==> src/rtl/lfsr_pkg.sv <==
// ============================================================================
// Module : lfsr_pkg
// Shared FSM encoding, widths and helpers for the LFSR request arbiter.
// Rev    : 1.0  initial release
// ============================================================================
`default_nettype none

package lfsr_pkg;

  localparam int DWIDTH_DEF    = 8;
  localparam int BUSY_WAIT_MAX = 4;

  typedef enum logic [2:0] {
    ST_IDLE      = 3'd0,
    ST_ISSUE     = 3'd1,
    ST_WAIT_BUSY = 3'd2,
    ST_RUN       = 3'd3,
    ST_DONE      = 3'd4
  } state_t;

  // Width of a requester index; never narrower than one bit.
  function automatic int id_width(input int n);
    int w;
    w = 1;
    while ((1 << w) < n) w = w + 1;
    return w;
  endfunction

endpackage

`default_nettype wire

==> src/rtl/lfsr_req_arbiter_if.sv <==
// ============================================================================
// Module : lfsr_req_arbiter_if
// Request and response channels between requesters, arbiter and consumer.
// Rev    : 1.0  initial release
// ============================================================================
`default_nettype none

interface lfsr_req_arbiter_if
  import lfsr_pkg::*;
#(
  parameter int NREQ   = 4,
  parameter int DWIDTH = DWIDTH_DEF,
  parameter int IDW    = id_width(NREQ)
);
  logic [NREQ-1:0]        req_valid;
  logic [NREQ-1:0]        req_ready;
  logic [NREQ*DWIDTH-1:0] req_taps;
  logic [NREQ*DWIDTH-1:0] req_seq;
  logic                   rsp_valid;
  logic                   rsp_ready;
  logic [IDW-1:0]         rsp_id;
  logic [DWIDTH-1:0]      rsp_num;
  logic                   rsp_err;

  modport slave (
    input  req_valid, req_taps, req_seq, rsp_ready,
    output req_ready, rsp_valid, rsp_id, rsp_num, rsp_err
  );

  modport master (
    output req_valid, req_taps, req_seq, rsp_ready,
    input  req_ready, rsp_valid, rsp_id, rsp_num, rsp_err
  );
endinterface

`default_nettype wire

==> src/rtl/lfsr_req_arbiter_rr_picker.sv <==
// ============================================================================
// Module : lfsr_req_arbiter_rr_picker
// Combinational round-robin: first set request at or after the pointer, wrapping.
// Rev    : 1.0  initial release
// ============================================================================
`default_nettype none

module lfsr_req_arbiter_rr_picker #(
  parameter int NREQ = 4,
  parameter int IDW  = 2
) (
  input  logic [NREQ-1:0] req,
  input  logic [IDW-1:0]  ptr,
  output logic [NREQ-1:0] grant,
  output logic [IDW-1:0]  idx,
  output logic            any
);

  logic [IDW:0]   sum;
  logic [IDW-1:0] k;

  always_comb begin
    grant = '0;
    idx   = '0;
    any   = 1'b0;
    sum   = '0;
    k     = '0;
    for (int i = 0; i < NREQ; i++) begin
      // ptr < NREQ and i < NREQ, so a single subtraction wraps the sum.
      sum = {1'b0, ptr} + (IDW+1)'(i);
      if (sum >= (IDW+1)'(NREQ)) sum = sum - (IDW+1)'(NREQ);
      k = sum[IDW-1:0];
      if (!any && req[k]) begin
        any      = 1'b1;
        grant[k] = 1'b1;
        idx      = k;
      end
    end
  end

endmodule

`default_nettype wire

==> src/rtl/lfsr_req_arbiter.sv <==
// ============================================================================
// Module : lfsr_req_arbiter
// Shares one LFSR engine among NREQ requesters with a single tagged response channel.
// Rev    : 1.0  initial release
// ============================================================================
`default_nettype none

module lfsr_req_arbiter
  import lfsr_pkg::*;
#(
  parameter int NREQ    = 4,
  parameter int DWIDTH  = DWIDTH_DEF,
  parameter int TIMEOUT = 300
) (
  input  logic              wb_clk_i,
  input  logic              wb_rst_i,
  lfsr_req_arbiter_if.slave bus,
  output logic              eng_start,
  output logic [DWIDTH-1:0] eng_sw,
  output logic [DWIDTH-1:0] eng_seq,
  input  logic [DWIDTH-1:0] eng_num,
  input  logic              eng_busy
);

  localparam int IDW = id_width(NREQ);
  localparam int TW  = $clog2(TIMEOUT + 1);

  state_t            state;
  logic [IDW-1:0]    ptr;
  logic [IDW-1:0]    cur_id;
  logic [TW-1:0]     timer;
  logic              rsp_valid;
  logic [IDW-1:0]    rsp_id;
  logic [DWIDTH-1:0] rsp_num;
  logic              rsp_err;

  logic [NREQ-1:0]   pick_grant;
  logic [IDW-1:0]    pick_idx;
  logic              pick_any;
  logic              grant_en;
  logic [IDW-1:0]    next_ptr;

  logic [DWIDTH-1:0] taps_arr [NREQ];
  logic [DWIDTH-1:0] seq_arr  [NREQ];

  for (genvar k = 0; k < NREQ; k++) begin : g_unpack
    assign taps_arr[k] = bus.req_taps[k*DWIDTH +: DWIDTH];
    assign seq_arr[k]  = bus.req_seq[k*DWIDTH +: DWIDTH];
  end

  lfsr_req_arbiter_rr_picker #(
    .NREQ (NREQ),
    .IDW  (IDW)
  ) u_picker (
    .req   (bus.req_valid),
    .ptr   (ptr),
    .grant (pick_grant),
    .idx   (pick_idx),
    .any   (pick_any)
  );

  // Only one transaction may be outstanding: no grant while a response waits.
  assign grant_en      = (state == ST_IDLE) && !rsp_valid;
  assign bus.req_ready = grant_en ? pick_grant : '0;
  assign next_ptr      = (cur_id == IDW'(NREQ - 1)) ? '0 : cur_id + 1'b1;

  assign bus.rsp_valid = rsp_valid;
  assign bus.rsp_id    = rsp_id;
  assign bus.rsp_num   = rsp_num;
  assign bus.rsp_err   = rsp_err;

  always_ff @(posedge wb_clk_i) begin
    if (wb_rst_i) begin
      state     <= ST_IDLE;
      ptr       <= '0;
      cur_id    <= '0;
      timer     <= '0;
      eng_start <= 1'b0;
      eng_sw    <= '0;
      eng_seq   <= '0;
      rsp_valid <= 1'b0;
      rsp_id    <= '0;
      rsp_num   <= '0;
      rsp_err   <= 1'b0;
    end else begin
      eng_start <= 1'b0;
      if (rsp_valid && bus.rsp_ready) begin
        rsp_valid <= 1'b0;
        rsp_id    <= '0;
        rsp_num   <= '0;
        rsp_err   <= 1'b0;
      end
      unique case (state)
        ST_IDLE: begin
          if (grant_en && pick_any) begin
            cur_id    <= pick_idx;
            eng_sw    <= taps_arr[pick_idx];
            eng_seq   <= seq_arr[pick_idx];
            eng_start <= 1'b1;
            state     <= ST_ISSUE;
          end
        end
        ST_ISSUE: begin
          timer <= '0;
          state <= ST_WAIT_BUSY;
        end
        ST_WAIT_BUSY: begin
          if (eng_busy) begin
            timer <= '0;
            state <= ST_RUN;
          end else if (timer == TW'(BUSY_WAIT_MAX - 1)) begin
            rsp_valid <= 1'b1;
            rsp_id    <= cur_id;
            rsp_num   <= '0;
            rsp_err   <= 1'b1;
            state     <= ST_DONE;
          end else begin
            timer <= timer + 1'b1;
          end
        end
        ST_RUN: begin
          // The response is loaded on the way into DONE so it is visible in DONE.
          if (!eng_busy) begin
            rsp_valid <= 1'b1;
            rsp_id    <= cur_id;
            rsp_num   <= eng_num;
            rsp_err   <= 1'b0;
            state     <= ST_DONE;
          end else if (timer == TW'(TIMEOUT - 1)) begin
            rsp_valid <= 1'b1;
            rsp_id    <= cur_id;
            rsp_num   <= '0;
            rsp_err   <= 1'b1;
            state     <= ST_DONE;
          end else begin
            timer <= timer + 1'b1;
          end
        end
        ST_DONE: begin
          ptr   <= next_ptr;
          state <= ST_IDLE;
        end
        default: state <= ST_IDLE;
      endcase
    end
  end

endmodule

`default_nettype wire

==> src/flat_wrapper.sv <==
// flat-port wrapper written by rule: the top's interface ports become plain ports
module lfsr_req_arbiter_flat import lfsr_pkg::*;
#(
  parameter int NREQ    = 4,
  parameter int DWIDTH  = DWIDTH_DEF,
  parameter int TIMEOUT = 300
)
  (wb_clk_i, wb_rst_i, eng_start, eng_sw, eng_seq, eng_num, eng_busy, bus_req_valid, bus_req_taps, bus_req_seq, bus_rsp_ready, bus_req_ready, bus_rsp_valid, bus_rsp_id, bus_rsp_num, bus_rsp_err);
  lfsr_req_arbiter_if #(.NREQ(NREQ), .DWIDTH(DWIDTH), .IDW((2))) bus_i ();
  input  logic wb_clk_i;
  input  logic wb_rst_i;
  output logic eng_start;
  output logic [DWIDTH-1:0] eng_sw;
  output logic [DWIDTH-1:0] eng_seq;
  input  logic [DWIDTH-1:0] eng_num;
  input  logic eng_busy;
  input wire logic [$bits(bus_i.req_valid)-1:0] bus_req_valid;
  input wire logic [$bits(bus_i.req_taps)-1:0] bus_req_taps;
  input wire logic [$bits(bus_i.req_seq)-1:0] bus_req_seq;
  input wire logic [$bits(bus_i.rsp_ready)-1:0] bus_rsp_ready;
  output wire logic [$bits(bus_i.req_ready)-1:0] bus_req_ready;
  output wire logic [$bits(bus_i.rsp_valid)-1:0] bus_rsp_valid;
  output wire logic [$bits(bus_i.rsp_id)-1:0] bus_rsp_id;
  output wire logic [$bits(bus_i.rsp_num)-1:0] bus_rsp_num;
  output wire logic [$bits(bus_i.rsp_err)-1:0] bus_rsp_err;
  assign bus_i.req_valid = bus_req_valid;
  assign bus_i.req_taps = bus_req_taps;
  assign bus_i.req_seq = bus_req_seq;
  assign bus_i.rsp_ready = bus_rsp_ready;
  assign bus_req_ready = bus_i.req_ready;
  assign bus_rsp_valid = bus_i.rsp_valid;
  assign bus_rsp_id = bus_i.rsp_id;
  assign bus_rsp_num = bus_i.rsp_num;
  assign bus_rsp_err = bus_i.rsp_err;
  lfsr_req_arbiter #(.NREQ(NREQ), .DWIDTH(DWIDTH), .TIMEOUT(TIMEOUT)) u_core (.wb_clk_i(wb_clk_i), .wb_rst_i(wb_rst_i), .bus(bus_i), .eng_start(eng_start), .eng_sw(eng_sw), .eng_seq(eng_seq), .eng_num(eng_num), .eng_busy(eng_busy));
endmodule
==> config.mk <==
export PLATFORM = asap7
export DESIGN_NAME = lfsr_req_arbiter_flat
export DESIGN_NICKNAME = d
export VERILOG_FILES = /design/src/rtl/lfsr_pkg.sv /design/src/rtl/lfsr_req_arbiter_if.sv /design/src/rtl/lfsr_req_arbiter_rr_picker.sv /design/src/rtl/lfsr_req_arbiter.sv /design/src/flat_wrapper.sv
export SDC_FILE = /design/constraint.sdc
export NUM_CORES = 1
export LEC_CHECK = 0
export BUFFER_PORTS_ARGS = -buffer_cell BUFx2_ASAP7_75t_R
export CAP_MARGIN = 20
export CORE_ASPECT_RATIO = 1.2
export CORE_UTILIZATION = 38
export CORNER = BC
export DETAILED_ROUTE_END_ITERATION = 6
export SLEW_MARGIN = 20
export SYNTH_ARGS = -nofsm -noshare
export SYNTH_HDL_FRONTEND = slang
export SYNTH_SLANG_ARGS = --single-unit
export TNS_END_PERCENT = 30
==> constraint.sdc <==
# times in ps, capacitances in fF
create_clock -name wb_clk_i -period 270 [get_ports wb_clk_i]
set_input_delay 40.5 -clock wb_clk_i [delete_from_list [all_inputs] [get_ports wb_clk_i]]
set_output_delay 40.5 -clock wb_clk_i [all_outputs]
set_load 2 [all_outputs]
[After elaboration in Yosys (flattened, before gate mapping)]
Cells that the tools add are included.
Storage, ports and cells
  register bits after elaboration: 45
  bits of input ports: 80
  output and inout port bits: 33
  word-level logic and storage cells: 147
Operators by class
  add/sub/neg operators: 9
  order comparisons: 13
  equal/unequal tests: 13
  muxes and demuxes: 76
  bitwise operators: 5
  reductions and logical operators: 20
Operators by type and width (count)
  $mux 8: 9
  $mux 9: 4
  $bmux 8 s2: 2
  $mux 2: 14
  $pmux 9 s3: 1
  $mux 1: 23
  $mux 4: 5
  $pmux 8 s2: 1
  $mux 3: 5
  $ge 3x3->1 const B: 4
  $lt 2x3->1 const B: 4
  $or 4x4->4: 3
  $pmux 3 s4: 1
  $logic_and 1x1->1: 10
  $add 9x1->9 const B: 1
  $eq 9x2->1 const B: 1
  $eq 9x9->1 const B: 1
  $bmux 1 s2: 4
  $demux 1 s2: 4
  $ge 2x1->1 const B: 4
  $sub 2x1->2 const B: 4
  $add 2x2->3 const B: 2
  $eq 3x2->1 const B: 2
  $ne 2x2->1 const B: 3
  other kinds (19): 24

[Depth between registers and ports, before layout]
Gate-level depths: netlist (run 1).
  depth after elaboration: 18
  depth in mapped cells: 10
  depth with buffers taken out: 6

[By module]
A second synthesis (run 1) with hierarchy kept.
Unflattened totals
  cell total of the unflattened synthesis: 388
  area total of the unflattened synthesis: 43.069 um2
Modules (own cells, without submodules)
  lfsr_req_arbiter: times used 1, cells each 359, area an instance 39.949 um2
  lfsr_req_arbiter_rr_picker: times used 1, cells each 29, area an instance 3.120 um2

[Worst setup path before layout (run 1)]
OpenSTA, ideal clock, no wires.
  path kind: reg-to-reg
  start point: register u_core.timer[0]
  end point: register u_core.timer[5]
  setup time: 10.2 ps
  arrival time: 203.1 ps
  setup slack: 56.7 ps
  stages on the path, launching flop included: 8
  buffers on the path: 1
  period minus slack after synthesis: 213.3 ps
  cell sequence: DFFHQNx1 -> NOR2x2 -> NAND2x1 -> OA211x2 -> BUFx3 -> AND3x1 -> NOR2x1 -> OA211x2
On the way
  cells in the longest elaborated chain, start to end: 4
  elaborated cells between the ends (all ways): 11
Ends and longest elaborated chain
  from (decl): line lfsr_req_arbiter.sv:31  | logic [TW-1:0] timer;
  from (signal assigned): line lfsr_req_arbiter.sv:118  | timer <= timer + 1'b1;
  from (signal assigned): line lfsr_req_arbiter.sv:136  | timer <= timer + 1'b1;
  $add 9x1->9: line lfsr_req_arbiter.sv:118, lfsr_req_arbiter.sv:136
  $mux 9 (on tied branches): line lfsr_req_arbiter.sv:129, lfsr_req_arbiter.sv:111
  $mux 9 (on tied branches): line lfsr_req_arbiter.sv:123, lfsr_req_arbiter.sv:108
  $pmux 9 s3: line lfsr_req_arbiter.sv:93  | unique case (state)
Parallel ways exist; a longest one is shown, timed or not. The select of a mux whose other input is x is not followed.
A chain may end at the register's enable or synchronous reset.

[Worst setup path in the final report (run 1)]
  start point: register u_core.state[0]
  end point: output bus_req_ready[1]
On the way
  cells in the longest elaborated chain, start to end: 3
Ends and longest elaborated chain
  from (decl): line lfsr_req_arbiter.sv:28  | state_t state;
  from (signal assigned): line lfsr_req_arbiter.sv:74  | state <= ST_IDLE;
  from (signal assigned): line lfsr_req_arbiter.sv:100  | state <= ST_ISSUE;
  from (signal assigned): line lfsr_req_arbiter.sv:105  | state <= ST_WAIT_BUSY;
  $logic_not 3->1: line lfsr_req_arbiter.sv:63  | assign grant_en = (state == ST_IDLE) && !rsp_valid;
  $logic_and 1x1->1: line lfsr_req_arbiter.sv:63
  $mux 4: line lfsr_req_arbiter.sv:64  | assign bus.req_ready = grant_en ? pick_grant : '0;
  to (decl): line flat_wrapper.sv:21  | output wire logic [$bits(bus_i.req_ready)-1:0] bus_req_ready;
Every way passes these cells.

==> results of run 1 <==
==> cell usage after synthesis, types with 6 or more instances <==
cell type and n:
DFFHQNx1 45, AO21x1 32, NOR2x1 15, INVx1 48
BUFx3 7, OA21x2 16, NAND2x1 28, AND2x2 42
BUFx2 10, AO32x1 8, AND4x1 6, AOI21x1 11
OA211x2 18, AND3x1 9, OR3x1 8
==> cell type report <==
class                           count  area (sq um)  share of cell area
Multi-Input combinational cell    241          25.2               0.474
Sequential cell                    45          13.1               0.247
Clock buffer                        6         0.948              0.0178
Tap cell                           84          2.45              0.0461
Timing Repair Buffer              122          9.04               0.170
Clock inverter                      2         0.233             0.00439
Inverter                           49          2.16              0.0406
==> power by group <==
part | internal [W] | total, W | switching, W | leakage [nW]
Clock | 0.000101 | 0.000200 | 0.0000993 | 1.03
Sequential | 0.000344 | 0.000384 | 0.0000397 | 7.34
Combinational | 0.000252 | 0.000503 | 0.000251 | 24.9
Total | 0.000697 | 0.00109 | 0.000390 | 33.3
==> routing by layer <==
layer | up-vias | track usage | part of all wire
M4 | 70 | 0.0282 | 0.098
M5 | 0 | 0.0310 | 0.065
M7 | - | 0 | 0
M6 | 0 | 0 | 0
M1 | 1435 | - | -
M3 | 206 | 0.156 | 0.46
M2 | 1828 | 0.169 | 0.38
==> cell families after synthesis <==
family / Yosys count / share of synthesized area
buf+inv: 72 / 0.102
xor+xnor: 6 / 0.0226
compound gates: 109 / 0.290
simple gates: 126 / 0.278
flops: 45 / 0.308
==> worst paths after layout <==
| path | startpoint | endpoint | slack, ps | depth (start not counted) |
|---|---|---|---|---|
| setup reg to reg | u_core.ptr[1]$_SDFFE_PP0P_ | u_core.eng_seq[2]$_SDFFE_PP0P_ | 45 | 6 |
| setup / recovery | u_core.state[0]$_SDFFE_PP0P_ | bus_req_ready[1] | 29 | 5 |
| hold / removal | eng_num[6] | u_core.bus.rsp_num[6]$_SDFF_PP0_ | 7 | 2 |
| hold reg to reg | u_core.bus.rsp_num[4]$_SDFF_PP0_ | u_core.bus.rsp_num[4]$_SDFF_PP0_ | 44 | 2 |
==> state kept, by name, indices dropped and copies added, names as in the netlist <==
register,count
u_core.timer,9
u_core.bus.rsp_num,8
u_core.eng_seq,8
u_core.eng_sw,8
u_core.state,3
u_core.bus.rsp_id,2
u_core.cur_id,2
u_core.ptr,2
u_core.bus.rsp_err,1
u_core.bus.rsp_valid,1
u_core.eng_start,1
==> worst max-delay path: stages, from the launching register on <==
cell and delay (ps):
DFFHQNx1 56, AND4x1 29, BUFx3 19, OA21x2 16
OA211x2 19, BUFx2 15
==> metrics by stage <==
step                instance area (sq um)  instances  setup WS [ps]  utilization  power, W
global route                         53.1        549           22.5        0.487   0.00113
detailed placement                   51.9        541           31.0        0.476  0.000901
floorplan                            42.6        358           56.7            -  0.000796
CTS                                  53.1        549           29.0        0.487   0.00109
global placement                     51.9        541           32.6        0.476  0.000899
finish                               53.1        549           29.4        0.487   0.00109
==> results.md, run 1 <==
- Status: complete, no violations
- CTS sink count: 45
- Clock Skews: 4.08 ps
- Worst EP required: 230 ps
- Post-route ant nets: 0
- Largest net degree at the start of global routing: 22
- Number of vias per cell: 6.45
- Worst hold slack: 6.87 ps
- CTS Buffer Depth: 2
- Syn. warnings: 1
- Gate Count Post-Synth: 358
- Die Height: 13.6 um
- Initial drt markers: 85
- CTS buffer count: 5
- Synthesized area per cell: 0.119 sq um
- Wirelength per Cell: 1.85 um
- Chip width: 11.7 um
- RSZ-0062 raised after global routing: false
- CP endpoint kind: output pin
- Final min period: 241 ps
- Area growth, synth to finish: 24.6%
- Leading cell type in the layout, fill and taps excluded: BUFx2
- Fmax: 4.16 GHz
- Core area: 109 sq um
- Worst-path clk slew: 24 ps
- Drt total wl: 1010 um
- HP Class: in -> reg
- Startpoint Class: flip-flop
- Most frequent cells in the layout: BUFx2, INVx1, DFFHQNx1
- Hold_buf cts: 0
- PortBufs: 112
- FILL cells: 622
- Top_reg_cell synth: DFFHQNx1
- First-pass GRT wire length: 1640 um
- CTS tree: done
- Yosys reg bits: 45
- Drt pass-1 iters: 3
- Synth area leaders: DFFHQNx1, AND2x2, AO21x1
- Largest area contributor in the netlist: DFFHQNx1
- # DRC: 0
- Wl on M2: 382 um
- Rel. slew slack: 0.727
- Clock latency on the worst-skew pair: 46 ps
- Top cell type's share of synthesized area: 0.308
- Mapped Area: 42.6 sq um
- Leak pwr: 33.3 nW
- Total gr overflow: 0
- Final worst path period share: 0.891
- # diodes: 0
- # IOs: 113
- Critical path class: reg -> out
- Final setup TNS: 0 ps
- Vias in the first global route: 3538
- Slew Viols, Final: 0
- Post-CTS Resized: 0
- Layout cell share with drive strength beyond 1: 0.503
- Root Driver: BUFx4
- Sequential element share of the synthesized area: 0.308
- VDD IR max: 5.90 mV
- M4 WL: 99 um
- Post-DP HPWL: 799 um
- Crit-path max FO: 7
- Row Count: 42
- Routed via count: 3539
- H-tree levels: 2
- Final Hold Vio Count: 0
- Pwr Density: 20500 nW/um^2
- Max-cap violations: 0
- Tot GR Track Use: 0.0787
- Synth cell types: 39
- Critical Path AT: 200 ps
- Post-synth ARST share: 0
- RD Place Congestion: 0.524
- Post-CTS Setup Bufs: 0
- Die Area: 159 sq um
- Worst-Margin Slew: 87.4 ps
- Final-report setup violation count: 0
- Initial Utilization: 0.391
- M3 wire len: 466 um
- Nets: 544
- Net count of the mapped netlist: 438
Note: power is estimated with default switching activity, not from simulation.
==> run 2, diff against run 1 <==
Settings changed: ABC_AREA set to 1, REMOVE_ABC_BUFFERS set to 1.
==> run 2 against run 1 <==
  * The flow now finishes with violations (negative setup slack)
  * Worst setup slack lost 54 ps
  * Global-route usage shrank 0.25 points
  * Critical path depth grew 6
  * Synthesized area grew 31%
  * Synthesized cell count grew 32%
  * Non-clock buffer count grew 39
  * Sequential cell count is the same
  * First-iteration DRC count shrank 9.4%
  * Combinational power grew 50%
  * Worst hold slack gained 4.9 ps
  * Critical endpoint is now bus_req_ready[3]
==> results.md, run 2 <==
- Status: finished with violations
- Most frequent cells in the layout: BUFx2, INVx1, NAND2x1
- Top cell type's share of synthesized area: 0.235
- Final setup TNS: -142 ps
- Post-synth ARST share: 0
- Buffers & Inverters on Critical Path: 3
- CP peak stage delay: 44 ps
- Synthesized area per cell: 0.118 sq um
- P_int: 0.000770 W
- CTS buffer count: 5
- Rel. slew slack: 0.645
- Chip width: 13.1 um
- Largest area contributor in the netlist: DFFHQNx1
- Final-report setup violation count: 15
- Area growth, synth to finish: 27.4%
- Top_reg_cell synth: DFFHQNx1
- # diodes: 0
- Final min period: 295 ps
- Critical Path, Cell by Cell: BUFx6f > INVx8 > NOR2x1 > NOR2x1 > NOR2x2 > NAND2x2 > NOR2x2 > AO21x1 > AO21x1 > AND2x2 > BUFx3
- Setup ws final: -24.7 ps
- Total gr overflow: 0
- Die Area: 200 sq um
- Final Hold Vio Count: 0
- CTS sink count: 45
- Die Height: 15.3 um
- Switch share: 0.424
- Yosys reg bits: 45
- VDD IR max: 7.87 mV
- Leading cell type in the layout, fill and taps excluded: BUFx2
- Crit-path slowest cell: DFFHQNx1
- Clock Skews: 4.13 ps
- Row Count: 48
- Final worst path period share: 1.09
- Core area: 143 sq um
- Synth area leaders: DFFHQNx1, AOI21x1, NAND2x1
- Most instantiated cells after synthesis: INVx1, NAND2x1, AOI21x1
- Root Driver: BUFx4
- Syn. warnings: 1
- Pwr Density: 18800 nW/um^2
- Clock power frac: 0.146
- Worst EP required: 230 ps
- Largest reg by FF count: u_core.timer
- Drt pass-1 iters: 3
- Worst-path clk slew: 20 ps
- Largest net degree at the start of global routing: 33
- HP Class: in -> reg
- CTS tree: done
- Dpl cells: 683
- Post-route ant nets: 0
- Fmax: 3.39 GHz
- Hold_buf cts: 0
- Max-cap violations: 0
- Initial Utilization: 0.391
- Worst-Margin Slew: 114 ps
- Gate Count Post-Synth: 474
- Sequential element share of the synthesized area: 0.235
- Drt total wl: 1250 um
- Nets: 702
- Synth cell types: 33
- RSZ-0062 raised after global routing: true
- Tot GR Track Use: 0.0762
- Critical Path AT: 254 ps
- Final core utilization: 0.498
- # IOs: 113
- PortBufs: 112
- Routed via count: 4416
- Sequential share of power: 0.290
- Wirelength per Cell: 1.74 um
- Clock latency on the worst-skew pair: 45 ps
- Number of vias per cell: 6.14
- Leak pwr: 46.2 nW
- Crit-path max FO: 7
- Slew Viols, Final: 0
- # DRC: 0
- H-tree levels: 2
- Final std cells w/o fill: 719
- Largest register FFs: 9
- Startpoint Class: flip-flop
- Net Sw Power: 0.000567 W
- Comb power frac: 0.564
- Post-DP HPWL: 994 um
- Initial drt markers: 77
- Most numerous cell in the Yosys netlist: INVx1
- Failing checks: negative setup slack
- RD Place Congestion: 0.532
- CP endpoint kind: output pin
- Vias in the first global route: 4479
- CTS Buffer Depth: 2
- First-pass GRT wire length: 2010 um
- Layout cell share with drive strength beyond 1: 0.379
- Critical path class: reg -> out
- Mapped Area: 55.9 sq um
- Crit path max-delay family: simple AND/OR/NAND/NOR gates
## run 2: cell count changes after synthesis, sizes merged, moves of 9 or more
cell | before | now
AND2 | 44 | 17
AND3 | 9 | 19
AOI21 | 11 | 59
AOI211 | 0 | 13
INV | 49 | 73
NAND2 | 29 | 69
NAND3 | 1 | 27
NOR2 | 16 | 53
OA21 | 16 | 7
OA211 | 18 | 4
OAI21 | 4 | 24
OR3 | 9 | 0
## run 2: final cells by class
cell class,count,area [sq um]
clock buffer,7,1.06
clock inverter,1,0.0729
fill,733,71.6
inverter,73,3.44
multi-input combinational,336,37.4
sequential,45,13.1
tap,96,2.80
timing repair buffer,161,13.2
## run 2: power groups by stage
stage / combinational [W] / clock, W / sequential [W]
2_1_floorplan: 0.000521 / 0 / 0.000396
3_3_place_gp: 0.000698 / 0 / 0.000399
3_5_place_dp: 0.000701 / 0 / 0.000399
4_1_cts: 0.000722 / 0.000199 / 0.000388
5_1_grt: 0.000791 / 0.000204 / 0.000392
6_report: 0.000753 / 0.000195 / 0.000388
## run 2: worst register-to-register path, stage by stage (launching register included)
cell and delay [ps]:
DFFHQNx1 45, BUFx6f 20, INVx8 10, NOR2x1 10
NOR2x1 16, NOR2x2 19, NAND2x2 13, NOR2x2 12
BUFx6f 15, BUFx6f 12, AOI21x1 9, NAND2x2 22
NOR2x1 35, BUFx3 23, AOI211x1 10
## run 2: worst paths after layout
check	startpoint	end	slack (ps)	cells after the start
setup / recovery	u_core.ptr[0]$_SDFFE_PP0P_	bus_req_ready[3]	-25	11
hold / removal	eng_num[0]	u_core.bus.rsp_num[0]$_SDFF_PP0_	12	3
setup reg to reg	u_core.ptr[0]$_SDFFE_PP0P_	u_core.cur_id[1]$_SDFFE_PP0P_	-11	14
hold reg to reg	u_core.eng_sw[0]$_SDFFE_PP0P_	u_core.eng_sw[0]$_SDFFE_PP0P_	47	2
## run 2: what timing repair did
item | 4_1_cts | 5_1_grt
pin swaps | 23 | 18
gates resized for setup | 15 | 9
cloned | 1 | 1
setup buffers | 11 | 15
endpoints found under the setup margin | 4 | 21
## run 2: layer usage
metal  part of all wire  vias up  wire [um]  track usage
M5                0.029        0         36       0.0159
M6                    0        0          0            0
M4                0.099       44        124       0.0324
M7                    0        -          0            0
M3                 0.49      234        617        0.160
M2                 0.38     2303        474        0.160
M1                    -     1835          -            -
## run 2: stage by stage
stage	hold slack, ps	instance area, sq um	setup WS, ps	power (W)
2_1_floorplan	35.2	53.5	-104	0.000917
3_3_place_gp	45.6	66.6	3.23	0.00110
3_5_place_dp	45.5	66.6	-1.31	0.00110
4_1_cts	10.5	69.4	-22.4	0.00131
5_1_grt	10.4	71.2	-31.8	0.00139
6_report	11.8	71.2	-24.7	0.00134
## run 2: cell families after synthesis
| group | count (synthesis) | share of synthesized area |
|---|---|---|
| and+or+nand+nor | 192 | 0.359 |
| AOI/OAI and AO/OA | 136 | 0.282 |
| buffers and inverters | 94 | 0.103 |
| xor gates and xnor gates | 7 | 0.0204 |
| DFF | 45 | 0.235 |
==> run 3, diff against run 2 <==
Settings changed: CORE_ASPECT_RATIO 1.2 to 1.1, GPL_TIMING_DRIVEN set to 0.
==> run 3 against run 2 <==
  * The run still ends with negative setup slack unresolved
  * Global-route usage is essentially flat
  * Worst setup slack lost 16 ps
  * Clock skew shrank 1.3 ps
  * Wire length shrank 0.56%
  * Critical path depth is the same
  * Worst hold slack gained 0.63 ps
  * Fmax shrank 5.0%
  * Critical path type unchanged
  * Largest power group unchanged
==> results.md, run 3 (same netlist as run 2, synthesis figures left out) <==
- Slew Viols, Final: 0
- Final std cells w/o fill: 720
- Hold Path Sink: u_core.bus.rsp_num[5]$_SDFF_PP0_
- Row Count: 46
- Worst-Margin Slew: 158 ps
- RSZ-0062 raised after global routing: true
- Post-DP HPWL: 928 um
- Leading cell type in the layout, fill and taps excluded: BUFx2
- Fmax: 3.22 GHz
- CP endpoint kind: output pin
- Critical Path, Cell by Cell: BUFx6f > BUFx6f > AND2x4 > OAI21x1 > NAND2x2 > AOI21x1 > NOR2x1 > AO21x1 > AO21x1 > AND2x2 > BUFx3
- Initial Utilization: 0.391
- Clock latency on the worst-skew pair: 43 ps
- CTS sink count: 45
- Failing checks: negative setup slack
- Final min period: 310 ps
- Total gr overflow: 0
- Dpl cells: 657
- Final-report setup violation count: 21
- Hold path cells: 3
- # DRC: 0
- Routed via count: 4407
- Final setup TNS: -285 ps
- Post-route ant nets: 0
- Wirelength per Cell: 1.73 um
- Placed cell areas: 64.3 sq um
- VDD IR max: 5.08 mV
- Final core utilization: 0.505
- Wl on M2: 495 um
- CTS buffer count: 5
- Die Area: 200 sq um
- Critical Path AT: 270 ps
- First-pass GRT wire length: 2000 um
- Reg2reg start: u_core.ptr[0]$_SDFFE_PP0P_
- Root Driver: BUFx4
- Vias in the first global route: 4416
- Layout cell share with drive strength beyond 1: 0.387
- CP peak stage delay: 65 ps
- Final Hold Vio Count: 0
- Register area: 13.2 sq um
- Critical path class: reg -> out
- Crit-path slowest cell: DFFHQNx3
- Pwr Density: 18800 nW/um^2
- # diodes: 0
- PortBufs: 112
- Largest register FFs: 9
- Tot GR Track Use: 0.0760
- # IOs: 113
- Startpoint Class: flip-flop
- Most frequent cells in the layout: BUFx2, INVx1, NAND2x1
- Die Height: 14.7 um
- Largest net degree at the start of global routing: 34
- Drt pass-1 iters: 4
- RD Place Congestion: 0.533
- Core area: 143 sq um
- Worst EP required: 230 ps
- Status: finished with violations
- Nets: 707
- Leak pwr: 47.5 nW
- CTS tree: done
- Worst Setup SP: u_core.ptr[0]$_SDFFE_PP0P_
- Rel. slew slack: 0.507
- H-tree levels: 2
- Reg2Reg Depth: 14
- Clock Skews: 2.83 ps
- Area growth, synth to finish: 29.0%
- Final Cell Area: 72.1 sq um
- Hold wc startpoint: eng_num[5]
- Largest reg by FF count: u_core.timer
- HP Class: in -> reg
- Number of vias per cell: 6.12
- FILL cells: 736
- Worst-path clk slew: 20 ps
- Flop2flop setup slack: -14 ps
- Crit-path max FO: 6
- Setup ws final: -40.2 ps
- Final Power: 0.00135 W
- M4 WL: 126 um
- Final worst path period share: 1.15
- Drt total wl: 1250 um
- M3 wire len: 581 um
- Area of the multi-input gates: 37.8 sq um
- Chip width: 13.6 um
- CTS Buffer Depth: 2
- Initial drt markers: 49
- Reg2Reg Capture Point: u_core.eng_seq[4]$_SDFFE_PP0P_
- Max-cap violations: 0
## run 3: changes by cell type in the layout (fill, tap and decap cells not counted), sizes merged
cell,before,now
BUF,168,172
NAND2,69,71
NOR2,54,53
## run 3: how the worst max path moves through the flow
stage                                endpoint  slack, ps
2_1_floorplan  u_core.eng_seq[2]$_SDFFE_PP0P_       -104
3_3_place_gp    u_core.eng_sw[5]$_SDFFE_PP0P_       -145
3_5_place_dp    u_core.eng_sw[5]$_SDFFE_PP0P_       -150
4_1_cts                      bus_req_ready[3]        -38
5_1_grt                      bus_req_ready[3]        -46
6_report                     bus_req_ready[3]        -40
## run 3: area by class of cell
class	instances	share of cell area
multi-input cells	337	0.524
repair buffers	165	0.197
flip-flops and latches	45	0.183
inverters	73	0.0485
well taps	92	0.0372
clock buffers	7	0.00971
clock inverters	1	0.00101
## run 3: stage by stage
stage | hold WS [ps] | worst slack [ps]
CTS | 11.6 | -38.0
floorplan | 35.2 | -104
detailed placement | 46.3 | -150
global route | 10.8 | -46.2
global placement | 45.7 | -145
finish | 12.4 | -40.2
## run 3: where the power goes
group	internal [W]	total [W]	switching (W)	leakage, nW
Sequential	0.000352	0.000389	0.0000377	7.46
Clock	0.0000602	0.000144	0.0000837	0.560
Combinational	0.000363	0.000821	0.000458	39.5
## run 3: what timing repair did
| item | 4_1_cts | 5_1_grt |
|---|---|---|
| pin swaps | 19 | 12 |
| gates cloned | 3 | 0 |
| setup buffers | 41 | 11 |
| hold buffers | 0 | 0 |
| gates resized for setup | 24 | 21 |
| endpoints found under the setup margin | 24 | 22 |
## run 3: critical path, delay by kind of cell (launching register included)
family | cells | cell delay (ps)
flops | 1 | 65
compound gates | 4 | 58
simple gates | 4 | 50
buf+inv | 3 | 50
## run 3: routing by layer
layer / GRT usage / part of all wire
M3: 0.151 / 0.47
M5: 0.0164 / 0.035
M4: 0.0326 / 0.10
M2: 0.170 / 0.40
M6: 0 / 0
M7: 0 / 0
